===== src/rtl/multicycle_ctrl.sv =====
// multicycle_ctrl: control FSM for a five-stage-style multicycle RISC-V datapath.
// The FSM sequences fetch, decode, execute, memory and writeback. A wait counter
// halts the machine with a sticky Error if a memory access stalls too long.
// Optional build macro ILLEGAL_TRAP_EN: when defined, an illegal opcode halts the
// machine with Error=1. When undefined (default), an illegal opcode retires as a NOP.
module multicycle_ctrl #(
    parameter int MAX_WAIT = 15,
    parameter int WAIT_W   = 4
) (
    input  logic        clk,
    input  logic        Reset,
    input  logic        Start,
    input  logic [31:0] Instruction,
    input  logic        Zero,
    input  logic        MemReady,
    output logic        PcWrite,
    output logic        PcSrc,
    output logic        IrWrite,
    output logic        InsMemRead,
    output logic        MemRead,
    output logic        MemWrite,
    output logic        MemtoReg,
    output logic        RegWrite,
    output logic        AluSrc,
    output logic        Busy,
    output logic        Error,
    output logic [1:0]  AluOp,
    output logic [2:0]  State,
    output logic [31:0] InstrCount
);

    typedef enum logic [2:0] {
        S_IDLE   = 3'd0,
        S_FETCH  = 3'd1,
        S_DECODE = 3'd2,
        S_EXEC   = 3'd3,
        S_MEM    = 3'd4,
        S_WB     = 3'd5,
        S_HALT   = 3'd6
    } state_t;

    localparam logic [6:0] OP_R    = 7'b0110011;
    localparam logic [6:0] OP_LD   = 7'b0000011;
    localparam logic [6:0] OP_SD   = 7'b0100011;
    localparam logic [6:0] OP_BEQ  = 7'b1100011;
    localparam logic [6:0] OP_ADDI = 7'b0010011;

    localparam logic [WAIT_W-1:0] WAIT_LIMIT = WAIT_W'(MAX_WAIT);

    state_t              r_state;
    state_t              w_state_next;
    logic [6:0]          r_opcode;
    logic [6:0]          w_opcode_next;
    logic [WAIT_W-1:0]   r_wait;
    logic [WAIT_W-1:0]   w_wait_next;
    logic [WAIT_W-1:0]   w_wait_inc;
    logic [31:0]         r_instr_count;
    logic                r_error;
    logic                w_error_set;
    logic                w_is_r;
    logic                w_is_ld;
    logic                w_is_sd;
    logic                w_is_beq;
    logic                w_is_addi;
    logic                w_legal;
    logic                w_unused_instr;

    // Only the opcode field is decoded; the rest of the word is for the datapath.
    assign w_unused_instr = ^Instruction[31:7];

    assign w_is_r    = (r_opcode == OP_R);
    assign w_is_ld   = (r_opcode == OP_LD);
    assign w_is_sd   = (r_opcode == OP_SD);
    assign w_is_beq  = (r_opcode == OP_BEQ);
    assign w_is_addi = (r_opcode == OP_ADDI);
    assign w_legal   = w_is_r | w_is_ld | w_is_sd | w_is_beq | w_is_addi;

    assign w_wait_inc = r_wait + 1'b1;

    assign State      = r_state;
    assign Error      = r_error;
    assign InstrCount = r_instr_count;

    // Next-state and control decode; IrWrite and the MEM/FETCH exits are Mealy on MemReady.
    always_comb begin
        w_state_next  = r_state;
        w_opcode_next = r_opcode;
        w_wait_next   = '0;
        w_error_set   = 1'b0;
        PcWrite       = 1'b0;
        PcSrc         = 1'b0;
        IrWrite       = 1'b0;
        InsMemRead    = 1'b0;
        MemRead       = 1'b0;
        MemWrite      = 1'b0;
        MemtoReg      = 1'b0;
        RegWrite      = 1'b0;
        AluSrc        = 1'b0;
        Busy          = 1'b0;
        AluOp         = 2'b00;

        case (r_state)
            S_IDLE: begin
                if (Start) begin
                    w_state_next = S_FETCH;
                end
            end

            S_FETCH: begin
                Busy       = 1'b1;
                InsMemRead = 1'b1;
                IrWrite    = MemReady;
                if (MemReady) begin
                    w_opcode_next = Instruction[6:0];
                    w_state_next  = S_DECODE;
                end else begin
                    w_wait_next = w_wait_inc;
                    if (w_wait_inc == WAIT_LIMIT) begin
                        w_state_next = S_HALT;
                        w_error_set  = 1'b1;
                    end
                end
            end

            S_DECODE: begin
                Busy = 1'b1;
                if (w_legal) begin
                    w_state_next = S_EXEC;
                end else begin
`ifdef ILLEGAL_TRAP_EN
                    w_state_next = S_HALT;
                    w_error_set  = 1'b1;
`else
                    // Illegal opcode retires as a NOP: advance PC to PC+4.
                    PcWrite      = 1'b1;
                    w_state_next = S_FETCH;
`endif
                end
            end

            S_EXEC: begin
                Busy   = 1'b1;
                AluSrc = w_is_ld | w_is_sd | w_is_addi;
                if (w_is_beq) begin
                    AluOp = 2'b01;
                end else if (w_is_r | w_is_addi) begin
                    AluOp = 2'b10;
                end else begin
                    AluOp = 2'b00;
                end

                if (w_is_r | w_is_addi) begin
                    w_state_next = S_WB;
                end else if (w_is_ld | w_is_sd) begin
                    w_state_next = S_MEM;
                end else begin
                    // beq resolves here; any unexpected opcode also just advances.
                    PcWrite      = 1'b1;
                    PcSrc        = w_is_beq & Zero;
                    w_state_next = S_FETCH;
                end
            end

            S_MEM: begin
                Busy     = 1'b1;
                MemRead  = w_is_ld;
                MemWrite = w_is_sd;
                if (MemReady) begin
                    if (w_is_ld) begin
                        w_state_next = S_WB;
                    end else begin
                        PcWrite      = 1'b1;
                        w_state_next = S_FETCH;
                    end
                end else begin
                    w_wait_next = w_wait_inc;
                    if (w_wait_inc == WAIT_LIMIT) begin
                        w_state_next = S_HALT;
                        w_error_set  = 1'b1;
                    end
                end
            end

            S_WB: begin
                Busy         = 1'b1;
                RegWrite     = 1'b1;
                MemtoReg     = w_is_ld;
                PcWrite      = 1'b1;
                w_state_next = S_FETCH;
            end

            S_HALT: begin
                w_state_next = S_HALT;
            end

            default: begin
                w_state_next = S_IDLE;
            end
        endcase
    end

    // State, opcode, wait counter, retire counter and sticky error registers.
    always_ff @(posedge clk) begin
        if (Reset) begin
            r_state       <= S_IDLE;
            r_opcode      <= '0;
            r_wait        <= '0;
            r_instr_count <= '0;
            r_error       <= 1'b0;
        end else begin
            r_state  <= w_state_next;
            r_opcode <= w_opcode_next;
            r_wait   <= w_wait_next;
            if (PcWrite) begin
                r_instr_count <= r_instr_count + 32'd1;
            end
            if (w_error_set) begin
                r_error <= 1'b1;
            end
        end
    end

endmodule

===== config.mk =====
export PLATFORM = ihp-sg13g2
export DESIGN_NAME = multicycle_ctrl
export DESIGN_NICKNAME = d
export VERILOG_FILES = /design/src/rtl/multicycle_ctrl.sv
export SDC_FILE = /design/constraint.sdc
export NUM_CORES = 1
export LEC_CHECK = 0
export BUFFER_PORTS_ARGS = -buffer_cell sg13g2_buf_2
export CORE_MARGIN = 20
export CORE_UTILIZATION = 40
export CTS_CLUSTER_DIAMETER = 50
export DETAILED_ROUTE_END_ITERATION = 10
export GPL_TIMING_DRIVEN = 0
export SYNTH_ARGS = -nofsm -noshare
export SYNTH_HDL_FRONTEND = slang
export SYNTH_SLANG_ARGS = --single-unit

===== constraint.sdc =====
create_clock -name clk -period 1.6 [get_ports clk]
set_input_delay 0.08 -clock clk [delete_from_list [all_inputs] [get_ports clk]]
set_output_delay 0.08 -clock clk [all_outputs]
set_load 0.01 [all_outputs]

After elaboration in Yosys (flattened, before gate mapping)
Index checks and enable logic that the tools add are counted.
{ "word_totals": {"mem_bits_rw": 0, "output_inout_bits": 48, "mem_count": 0, "input_bits": 37, "latch_bits": 0, "rom_bits": 0, "word_cells": 66, "register_bits": 47} }
{ "op_classes": {"shifts": 0, "muxes": 32, "n_reduce_logical": 5, "mul": 0, "n_addsub": 2, "n_div": 0, "magnitude_cmp": 0, "n_bitwise": 9, "eq_ne": 13} }
{ "ops": {"columns": ["cell", "n"], "rows": [
  ["adder 32 x 1 -> 32 bit, second input constant", 1],
  ["two-way mux 3 bit", 7],
  ["case mux 3 bit (7 select lines)", 1],
  ["two-way mux 1 bit", 19],
  ["equality test 7 x 6 -> 1 bit, second input constant", 2],
  ["equality test 3 bit, second input constant", 3],
  ["two-way mux 2 bit", 4],
  ["equality test 7 x 2 -> 1 bit, second input constant", 1],
  ["equality test 7 x 5 -> 1 bit, second input constant", 1],
  ["equality test 7 bit, second input constant", 1],
  ["OR 1 bit", 7],
  ["equality test 3 x 2 -> 1 bit, second input constant", 2],
  ["OR reduction 5 bit", 1],
  ["adder 4 x 1 -> 4 bit, second input constant", 1],
  ["equality test 4 bit, second input constant", 1],
  ["case mux 1 bit (4 select lines)", 1],
  ["equality test 3 x 1 -> 1 bit, second input constant", 1],
  ["zero test 3 bit", 1],
  ["OR reduction 3 bit", 1],
  ["!= test 2 bit, second input constant", 1],
  ["AND reduction 2 bit", 1],
  ["OR reduction 2 bit", 1],
  ["bitwise AND 1 bit", 1],
  ["NOT 1 bit", 1]
]} }

Depth between registers and ports, before layout
Gate-level depths: netlist (run 1).
{ "logic_depth": {"depth_word": 7, "ltp_mapped": 8, "depth_no_buf": 5} }

Worst setup path after synthesis (run 1)
No wires, ideal clock.
{ "synth_path": {"kind": "reg-to-reg", "start": "register r_instr_count[11], in the netlist InstrCount[11]", "end": "register r_instr_count[30], in the netlist InstrCount[30]", "arrival_time_ns": 1.008, "path_stages_with_launch": 7, "required_ns": 1.478, "setup_slack_ns": 0.470, "path_buffers": 1, "cell_sequence": "dfrbpq_1 > nand3_1 > nor3_2 > buf_8 > nand4_1 > a21oi_2 > mux2_1"} }
{ "synth_via": {"elab_chain_len": 1} }
{ "synth_rtl": {"columns": ["item", "line_no", "source"], "rows": [
  ["start, declared", "57", "logic [31:0] r_instr_count;"],
  ["start signal, assigned", "215", "r_instr_count <= r_instr_count + 32'd1;"],
  ["adder 32 x 1 -> 32 bit", "215", null]
]} }
No other way between the ends.
A chain may end at the register's enable or synchronous reset.

Final worst setup path (run 1)
{ "layout_path": {"start": "register r_state[2], in the netlist State[2]", "end": "register r_instr_count[4], in the netlist InstrCount[4]"} }
{ "layout_via": {"elab_chain_len": 2, "word_cells_on_any_way": 5, "cone_classes": "eq/ne: 4; mux: 1"} }
{ "layout_rtl": {"columns": ["item", "line_no", "source"], "rows": [
  ["start, declared", "50", "state_t r_state;"],
  ["start signal, assigned", "211", "r_state <= w_state_next;"],
  ["equality test 3 bit or equality test 3 x 2 -> 1 bit (tied branches)", "102", "case (r_state)"],
  ["case mux 1 bit (4 select lines) (*)", "102", null]
]} }
Every way passes the cells marked *; elsewhere a longest branch is shown, timed or not.

==> metrics.md, run 1 <==
| Metric | Value |
|---|---|
| Root Driver | buf_4 |
| Core area | roughly 13,000 µm² |
| Post-synthesis mux area share | under 10% |
| Crit share post-route | 92.0% |
| Mapped Area | 5680 µm² |
| Yosys warns | 1 |
| Ant diodes | 0 |
| Hold WS | approximately 0.023 ns |
| # Taps | 0 |
| Clk slew on worst S/H paths | ~0.050 ns |
| CP required | 1.71 ns |
| Routability Congestion | ~0.57 |
| Max Fanout on Critical Path | 8 |
| Row count | 30 |
| Yosys reg bits | 47 |
| Final Max Tran Viols | 0 |
| Post-synth top area cell | dfrbpq_1 |
| P&R area growth vs syn | 20.9% |
| Slew @ Worst Pin | 0.263 ns |
| Vias in the first global route | between 2k and 3k |
| Remaining DRCs | 0 |
| XOR/XNOR share of the synthesized area | 0.767% |
| CTS Sinks | 47 |
| Dpl cells | 490 |
| CP Launch Type | flip-flop |
| Headroom to the max-slew limit | around 90% |
| Critical Path AT | approximately 1.6 ns |
| H-tree depth | 3 |
| Synth top area cells | dfrbpq_1 (41%), mux2_1 (9.9%), a21oi_2 (7.2%) |
| Largest net degree at the start of global routing | 9 |
| ANT nets after route | 0 |
| Insertion delay to the later sink of the worst-skew pair | roughly 0.23 ns |
| Die area | 25,300 µm² |
| Total track usage | under 10% |
| MaxCap Viol Count | 0 |
| Synthesized-area fraction occupied by and/or/nand/nor cells | between 20% and 30% |
| Max frequency | slightly below 0.7 GHz |
| Num CTS Buffers | 9 |
| Maximum VDD drop | around 3.0 mV |
| Gate Count Post-Synth | between 300 and 400 |
| Power Density | 318 nW/µm² |
| DR iter-0 viols | ~190 |
| Hpwl dp | between 9000 and 10,000 µm |
| Chip height | around 160 µm |
| Grt ovf | 0 |
| Largest family of logic cells by synthesized area | simple AND/OR/NAND/NOR gates |
| Post-Route WL | 11,700 µm |
| NumNets Final | around 540 |
| Final setup vio count | 0 |
| Synth unique cells | 30 |
| Post-route minimum period | about 1.5 ns |
| Lkg Pwr | about 0.43 µW |
| Area share of the largest cell type after synthesis | 40.6% |
| Primary FF master, synth | dfrbpq_1 |
| Clock buffer depth | 2 |
| Vias post-DR | approximately 2.9k |
| WL per Instance | ~23 µm |
| Endpoint class of the critical path | flip-flop |
| Initial Util | a little over two fifths |
| Vias/cell | about 5.8 |
| DR pass1 iterations | 4 |
| CTS tree | done |
| Synth Area per Inst | 15.6 µm² |
| Antenna violations before repair | 0 |
| Layout cell share with drive strength beyond 1 | 24.2% |
| HP Class | in2reg |
| Chip Width | between 150 and 200 µm |
| Post-CTS Hold Buffers | 0 |
| Clock skew | 0.00698 ns |
| Worst setup path class | reg2reg |
| Io pins | 85 |
| Register area share after synthesis | roughly 40% |
| Max-fanout violation count | 0 |
| Status | completed |
| Final number of hold-violating endpoints | 0 |
| Final Instance Count excl. Fillers | 500 |
| Port Buf Inserts | 58 |
| Complex-gate fraction of the synthesized area | between 10% and 20% |
| First-pass GRT wire length | roughly 18,000 µm |
through the flow:
step / setup TNS (ns) / util, % / instance area [µm²] / power (µW) / setup WS [ns]
after floorplan: 0 / - / 6010 / 1690 / 0.470
after global placement: 0 / 48.6 / 6540 / 1720 / 0.320
after detailed placement: 0 / 49.9 / 6700 / 1730 / 0.0190
after CTS: 0 / 50.9 / 6840 / 2200 / 0.0000697
after global routing: -0.00887 / 51.1 / 6860 / 2250 / -0.00887
final: 0 / 51.1 / 6860 / 2180 / 0.128
layout by cell type (no fill, tap or decap), drive strengths merged, types with 8 or more instances in the layout:
cell	n
a21oi	45
and2	10
and4	8
buf	117
dfrbpq	47
inv	13
mux2	31
nand2	23
nand3	19
nand4	22
nor2	52
nor2b	33
o21ai	8
tiehi	47
power by group:
part | total [µW] | switching [µW] | internal [µW]
sequential | 1600 | 6.34 | 1600
clock | 469 | 260 | 209
combinational | 110 | 73.6 | 36.2
total | 2180 | 340 | 1840
path summary, 6_finish.rpt:
kind / from / to / slack [ns] / depth (start not counted)
min: Instruction[4] / r_opcode[4]$_SDFFE_PP0P_ / 0.02 / 3
min reg2reg: Error$_SDFFE_PP0P_ / Error$_SDFFE_PP0P_ / 0.29 / 2
max: State[2]$_SDFFE_PP0P_ / InstrCount[4]$_SDFFE_PP0P_ / 0.13 / 10
max reg2reg: State[2]$_SDFFE_PP0P_ / InstrCount[4]$_SDFFE_PP0P_ / 0.13 / 10
logic make-up after synthesis:
kind of cell / Yosys count
compound gates: 56
xor+xnor: 3
buf+inv: 39
flops: 47
mux: 31
other cells: 1
simple gates: 186
layer usage:
metal   global-route usage [%]  wire (µm)
Metal4                       0        396
Metal5                       0          0
Metal2                    15.7       6070
Metal3                    9.94       5240
final cells by class:
cell class / count / area, µm²
clock buffers: 9 / 131
tie cells: 47 / 341
fillers: 814 / 6580
plain buffers: 27 / 357
inverters: 12 / 65.3
multi-input cells: 276 / 2950
clock inverters: 1 / 5.44
repair buffers: 81 / 711
flip-flops and latches: 47 / 2300
sequential cells by signal (all words and copies together), names as in the netlist:
register	count
Error	1
r_opcode	7
r_wait	4
InstrCount	32
State	3
critical path, cell delays in order, from the launching register on:
cell and delay [ns]:
dfrbpq_2 0.21, buf_2 0.09, buf_2 0.11, nand2b_1 0.08, o21ai_1 0.05, a22oi_1 0.10
buf_4 0.15, buf_8 0.08, buf_1 0.23, a21oi_2 0.12, mux2_1 0.15
what timing repair did:
action,in CTS,in global routing
setup buffers,0,0
gates resized for setup,1,9
setup endpoints to repair,1,27
synth_stat cells, types with 5 or more instances:
cell type,number
buf_2,6
nor3_1,5
o21ai_1,8
and4_1,8
mux2_1,31
nand4_1,22
and3_1,5
nor2b_1,33
nand3_1,19
inv_1,12
nand2_1,23
a21oi_1,17
buf_8,8
a21oi_2,28
dfrbpq_1,47
nor2_1,51
and2_1,10
buf_1,11
No activity file was read; power rests on OpenSTA's default activity.
==> inputs of run 2 (changes only) <==
Settings changed: RECOVER_POWER set to 100.
==> metrics.md, run 2 (synthesis results as in run 1) <==
| Metric | Value |
|---|---|
| Core area | 13,400 µm² (unchanged) |
| Layout cell share with drive strength beyond 1 | 12.4% (-12 points) |
| DR iter-0 viols | 170 (-12%) |
| Routability Congestion | 0.568 (unchanged) |
| Final setup vio count | 0 (unchanged) |
| Antenna violations before repair | 0 (unchanged) |
| Io pins | 85 (unchanged) |
| Dpl cells | 490 (unchanged) |
| Setup Buffers After CTS | 0 (unchanged) |
| R2R Path End | InstrCount[27]$_SDFFE_PP0P_ |
| H-tree depth | 3 (unchanged) |
| Maximum VDD drop | 4.28 mV (+43%) |
| Metal3 wire len | 5260 µm (+0.40%) |
| Post-Place Setup Slack | 0.0190 ns (unchanged) |
| ANT nets after route | 0 (unchanged) |
| CTS tree | done |
| # Taps | 0 (unchanged) |
| CP Launch Type | flip-flop |
| Status | completed |
| HP Start | Instruction[4] |
| Post-Route WL | 11,700 µm (-0.11%) |
| Worst path slowest cell | dfrbpq_1 |
| Initial Util | 42.2% (unchanged) |
| Cell mode on critical path | buf_2 |
| CTS Sinks | 47 (unchanged) |
| Hpwl dp | 9130 µm (unchanged) |
| Total track usage | 6.25% (unchanged) |
| Endpoint class of the critical path | flip-flop |
| Reg2reg start | InstrCount[3]$_SDFFE_PP0P_ |
| Most frequent cells in the layout | buf_1 (75), nor2_1 (51), tiehi (47) |
| Lkg Pwr | 0.435 µW (+0.24%) |
| FF-to-FF setup slack | 0.13 ns (about the same) |
| Die area | 25,300 µm² (unchanged) |
| Max frequency | 0.680 GHz (about the same) |
| HP Class | in2reg |
| Switching power | 340 µW (+0.12%) |
| Grt ovf | 0 (unchanged) |
| Clock buffer depth | 2 (unchanged) |
| Most common cell after layout, fill and taps aside | buf_1 |
| Row count | 30 (unchanged) |
| R2r worst-path depth | 9 (-1) |
| Remaining DRCs | 0 (unchanged) |
| Tot Pwr | 2180 µW (about the same) |
| DR WL Metal4 | 296 µm (-25%) |
| CP peak stage delay | 0.20 ns (-0.03 ns) |
| Root Driver | buf_4 |
| Chip Width | 159 µm (unchanged) |
| Chip height | 159 µm (unchanged) |
| Post-CTS Hold Buffers | 0 (unchanged) |
| Insertion delay to the later sink of the worst-skew pair | 0.23 ns (about the same) |
| Max-fanout violation count | 0 (unchanged) |
| Wl on Metal2 | 6140 µm (+1.1%) |
| Final Max Tran Viols | 0 (unchanged) |
| Max Fanout on Critical Path | 8 (unchanged) |
| Headroom to the max-slew limit | 90.8% (+1.3 points) |
| Post-route minimum period | 1.47 ns (-0.000847 ns) |
| Largest net degree at the start of global routing | 9 (unchanged) |
| Worst setup path class | reg2reg |
| Setup ws final | 0.129 ns (+0.000847 ns) |
| Slew @ Worst Pin | 0.231 ns (-0.0322 ns) |
| Port Buf Inserts | 58 (unchanged) |
| Clock power frac | 21.6% (about the same) |
| Final Instance Count excl. Fillers | 500 (unchanged) |
| Power Density | 326 nW/µm² (+2.4%) |
| Clk slew on worst S/H paths | 0.05 ns (about the same) |
| Vias/cell | 5.79 (+0.59%) |
| Internal power | 1840 µW (about the same) |
| MaxCap Viol Count | 0 (unchanged) |
| Final instance area | 6700 µm² (-2.4%) |
| First-pass GRT wire length | 18,400 µm (unchanged) |
| Vias in the first global route | 2,861 (unchanged) |
| Layout Utilization | 49.8% (-1.2 points) |
| Num CTS Buffers | 9 (unchanged) |
| Sequential power share | 73.5% (about the same) |
| Worst-path cell chain | buf_8, buf_2, and4_1, and2_1, buf_1, buf_2, nand4_1, a21oi_1, mux2_1 |
| P&R area growth vs syn | 18.0% |
| NumNets Final | 538 (unchanged) |
| Clock skew | 0.00614 ns (-0.000836 ns) |
| Max FFs per register | 32 (unchanged) |
| WL per Instance | 23.4 µm (-0.11%) |
| Switching fraction of total power | 15.6% (+0.028 points) |
| CP required | 1.71 ns (about the same) |
| Ant diodes | 0 (unchanged) |
| Worst hold path cell count | 3 (unchanged) |
| Hold endpoint | r_opcode[4]$_SDFFE_PP0P_ |
| Combinational fraction of design power | 4.9% (about the same) |
| Final number of hold-violating endpoints | 0 (unchanged) |
| Critical Path AT | 1.58 ns (about the same) |
| Placed cell areas | 6700 µm² (unchanged) |
| DR pass1 iterations | 4 (unchanged) |
| Crit share post-route | 92.0% (about the same) |
| Vias post-DR | 2,895 (+0.59%) |
-- run 2: cell types whose count changed in the layout (fill, tap and decap cells not counted) --
cell,before,now
buf_1,27,75
buf_8,8,7
a21oi_1,17,28
buf_2,69,23
buf_4,13,12
a21oi_2,28,17
-- run 2: per-stage QoR --
| step | hold WS (ns) | setup TNS [ns] |
|---|---|---|
| floorplan | 0.186 | 0 |
| global placement | 0.255 | 0 |
| detailed placement | 0.257 | 0 |
| CTS | 0.0102 | 0 |
| global route | 0.00873 | -0.00566 |
| finish | 0.0235 | 0 |
-- run 2: critical path: cells and delay by family (launching register included) --
kind / cells / cell delay, ns
AO/OA/AOI/OAI: 1 / 0.11
buffers and inverters: 4 / 0.48
AND/OR/NAND/NOR: 3 / 0.39
multiplexers: 1 / 0.18
flip-flops: 1 / 0.20
-- run 2: layer usage --
metal	GRT usage, %	part of all wire, %
Metal2	15.7	52
Metal3	9.94	45
Metal4	0	2.5
Metal5	0	0
-- run 2: area by class of cell --
class                      count  area, µm²
buffer                        27        332
clock buffer                   9        131
clock inverter                 1       5.44
fill                         844       6750
inverter                      12       65.3
multi-input combinational    276       2890
sequential                    47       2300
tie                           47        341
timing repair buffer          81        630
-- run 2: how the worst max path moves through the flow --
stage          slack, ns                        start  depth (start not counted)                          end
2_1_floorplan       0.47  InstrCount[11]$_SDFFE_PP0P_                          6  InstrCount[30]$_SDFFE_PP0P_
5_1_grt           -0.006        State[0]$_SDFFE_PP0P_                          7                        PcSrc
4_1_cts          0.00007        State[2]$_SDFFE_PP0P_                         10                      PcWrite
3_3_place_gp        0.32   InstrCount[1]$_SDFFE_PP0P_                          6  InstrCount[21]$_SDFFE_PP0P_
3_5_place_dp        0.02        State[2]$_SDFFE_PP0P_                         10  InstrCount[27]$_SDFFE_PP0P_
6_report            0.13   InstrCount[3]$_SDFFE_PP0P_                          9  InstrCount[27]$_SDFFE_PP0P_
-- run 2: power groups by stage --
stage          Combinational, µW  Clock, µW  Sequential [µW]
6_report                     108        470             1600
2_1_floorplan               67.3          0             1620
3_5_place_dp                 107          0             1620
4_1_cts                      108        489             1600
3_3_place_gp                 100          0             1620
5_1_grt                      122        528             1600
-- run 2: what timing repair did --
item	CTS	global route
cloned	0	0
hold endpoints to repair	0	0
gates resized for setup	1	9
setup endpoints to repair	1	27
==> inputs of run 3 (changes only) <==
Settings changed: CORE_UTILIZATION 40 to 55, PLACE_DENSITY set to 0.82.
==> metrics.md, run 3 (synthesis results as in run 1) <==
| Metric | Value |
|---|---|
| Status | completed |
| Slew @ Worst Pin | 0.251 ns (+0.0202 ns) |
| Max Fanout on Critical Path | 8 (unchanged) |
| Clk slew on worst S/H paths | 0.05 ns (about the same) |
| FF-to-FF setup slack | 0.1 ns (-0.03 ns) |
| Max-fanout violation count | 0 (unchanged) |
| Largest net degree at the start of global routing | 9 (unchanged) |
| Vias in the first global route | 2,845 (-0.56%) |
| Worst path slowest cell | dfrbpq_1 |
| Total track usage | 7.90% (+1.7 points) |
| Switching power | 334 µW (-1.8%) |
| Ant diodes | 0 (unchanged) |
| Final number of hold-violating endpoints | 0 (unchanged) |
| Endpoint class of the critical path | flip-flop |
| Fin Setup TNS | 0 ns (unchanged) |
| Antenna violations before repair | 0 (unchanged) |
| Clock buffer depth | 2 (unchanged) |
| Most frequent cells in the layout | buf_1 (77), nor2_1 (51), dfrbpq_1 (47), tiehi (47), nor2b_1 (32) |
| WL per Instance | 22.6 µm (-3.5%) |
| Hpwl dp | 8970 µm (-1.7%) |
| GRT Metal2 Usage | 20.5% (+4.8 points) |
| Sequential power share | 73.6% (about the same) |
| Layout cell share with drive strength beyond 1 | 12.7% (+0.30 points) |
| P&R area growth vs syn | 19.4% |
| CTS Sinks | 47 (unchanged) |
| NumNets Final | 542 (+0.74%) |
| Dpl cells | 490 (unchanged) |
| Most common cell after layout, fill and taps aside | buf_1 |
| First-pass GRT wire length | 18,000 µm (-2.3%) |
| Root Driver | buf_4 |
| Max frequency | 0.666 GHz (-2.1%) |
| Vias post-DR | 2,924 (+1.0%) |
| Die area | 20,000 µm² (-21%) |
| Worst setup path class | reg2reg |
| CP Launch Type | flip-flop |
| Max FFs per register | 32 (unchanged) |
| Port Buf Inserts | 58 (unchanged) |
| Combinational fraction of design power | 5.1% (+0.2 points) |
| Final Max Tran Viols | 0 (unchanged) |
| # Taps | 0 (unchanged) |
| Cell mode on critical path | buf_1 |
| DR pass1 iterations | 4 (unchanged) |
| Clock power frac | 21.3% (-0.3 points) |
| R2r worst-path depth | 7 (-2) |
| Clock skew | 0.00815 ns (+0.00201 ns) |
| Switching fraction of total power | 15.3% (-0.25 points) |
| Worst hold path cell count | 3 (unchanged) |
| Insertion delay to the later sink of the worst-skew pair | 0.23 ns (about the same) |
| H-tree depth | 3 (unchanged) |
| Crit share post-route | 93.9% (+1.9 points) |
| Grt ovf | 0 (unchanged) |
| Final Instance Count excl. Fillers | 504 (+0.80%) |
| Io pins | 85 (unchanged) |
| Routability Congestion | 0.528 (-7.0%) |
| CTS tree | done |
| Grt peak-use layer | Metal2 |
| Maximum VDD drop | 2.98 mV (-30%) |
| Metal4 usage | 0.0947% (+0.095 points) |
| DR iter-0 viols | 227 (+34%) |
| Chip height | 142 µm (-11%) |
| Final setup vio count | 0 (unchanged) |
| Remaining DRCs | 0 (unchanged) |
| HP Class | in2reg |
| Power Density | 321 nW/µm² (-1.3%) |
| Chip Width | 142 µm (-11%) |
| CP peak stage delay | 0.27 ns (+0.07 ns) |
| Critical Path AT | 1.62 ns (+0.04 ns) |
| Core area | 9950 µm² (-26%) |
| Worst-path cell chain | and3_1, buf_1, buf_2, buf_1, nand4_1, a21oi_2, mux2_1 |
| Row count | 26 (-13%) |
| CP required | 1.72 ns (about the same) |
| MaxCap Viol Count | 0 (unchanged) |
| Post-route minimum period | 1.50 ns (+0.0312 ns) |
| GRT Metal3 Usage | 12.1% (+2.1 points) |
| Lkg Pwr | 0.225 µW (-48%) |
| Post-Route WL | 11,400 µm (-2.7%) |
| RSZ-0062 raised after global routing | false |
| Initial Util | 57.0% (+15 points) |
| Headroom to the max-slew limit | 90.0% (-0.81 points) |
| Internal power | 1840 µW (+0.15%) |
| Num CTS Buffers | 9 (unchanged) |
| ANT nets after route | 0 (unchanged) |
| Vias/cell | 5.80 (+0.20%) |
[run 3: critical path: cells and delay by family, from the launching register on]
kind	cells	cell delay (ns)
buffers and inverters	3	0.50
and+or+nand+nor	2	0.35
DFF	1	0.27
muxes	1	0.17
AOI/OAI and AO/OA	1	0.09
[run 3: what timing repair did]
item | 4_1_cts | 5_1_grt
pin swaps | 0 | 1
setup endpoints to repair | 1 | 24
hold endpoints to repair | 0 | 1
hold buffers | 0 | 1
setup buffers | 0 | 3
gates resized for setup | 2 | 10
gates cloned | 0 | 0
[run 3: area by class of cell]
class	count	area [µm²]
fillers	529	3180
multi-input cells	276	2900
flip-flops and latches	47	2300
repair buffers	85	680
plain buffers	27	352
tie cells	47	341
clock buffers	9	131
inverters	12	65.3
clock inverters	1	5.44
[run 3: per-layer routing]
metal	wire, µm	share of wire, %
Metal5	0	0
Metal2	5810	51
Metal4	529	4.7
Metal3	5030	44
[run 3: path summary, 6_finish.rpt]
| path | start | to |
|---|---|---|
| max | InstrCount[1]$_SDFFE_PP0P_ | InstrCount[25]$_SDFFE_PP0P_ |
| min | Instruction[2] | r_opcode[2]$_SDFFE_PP0P_ |
| max reg2reg | InstrCount[1]$_SDFFE_PP0P_ | InstrCount[25]$_SDFFE_PP0P_ |
| min reg2reg | Error$_SDFFE_PP0P_ | Error$_SDFFE_PP0P_ |
[run 3: power by group through the flow]
| stage | combinational [µW] | clock, µW | sequential (µW) |
|---|---|---|---|
| global placement | 97.3 | 0 | 1620 |
| floorplan | 67.3 | 0 | 1620 |
| CTS | 107 | 478 | 1600 |
| finish | 110 | 464 | 1600 |
| global route | 125 | 515 | 1600 |
| detailed placement | 106 | 0 | 1620 |
[run 3: stage by stage]
step                      hold WS, ns  setup WS [ns]  cell area (µm²)  power [µW]  util, %
after global routing          0.00228        0.00775             6770        2240     68.1
after floorplan                 0.186          0.470             6010        1690        -
after detailed placement        0.256         0.0458             6700        1730     67.3
after CTS                     0.00619         0.0182             6850        2190     68.8
final                          0.0138         0.0976             6770        2180     68.1
after global placement          0.251          0.363             6540        1720     65.7
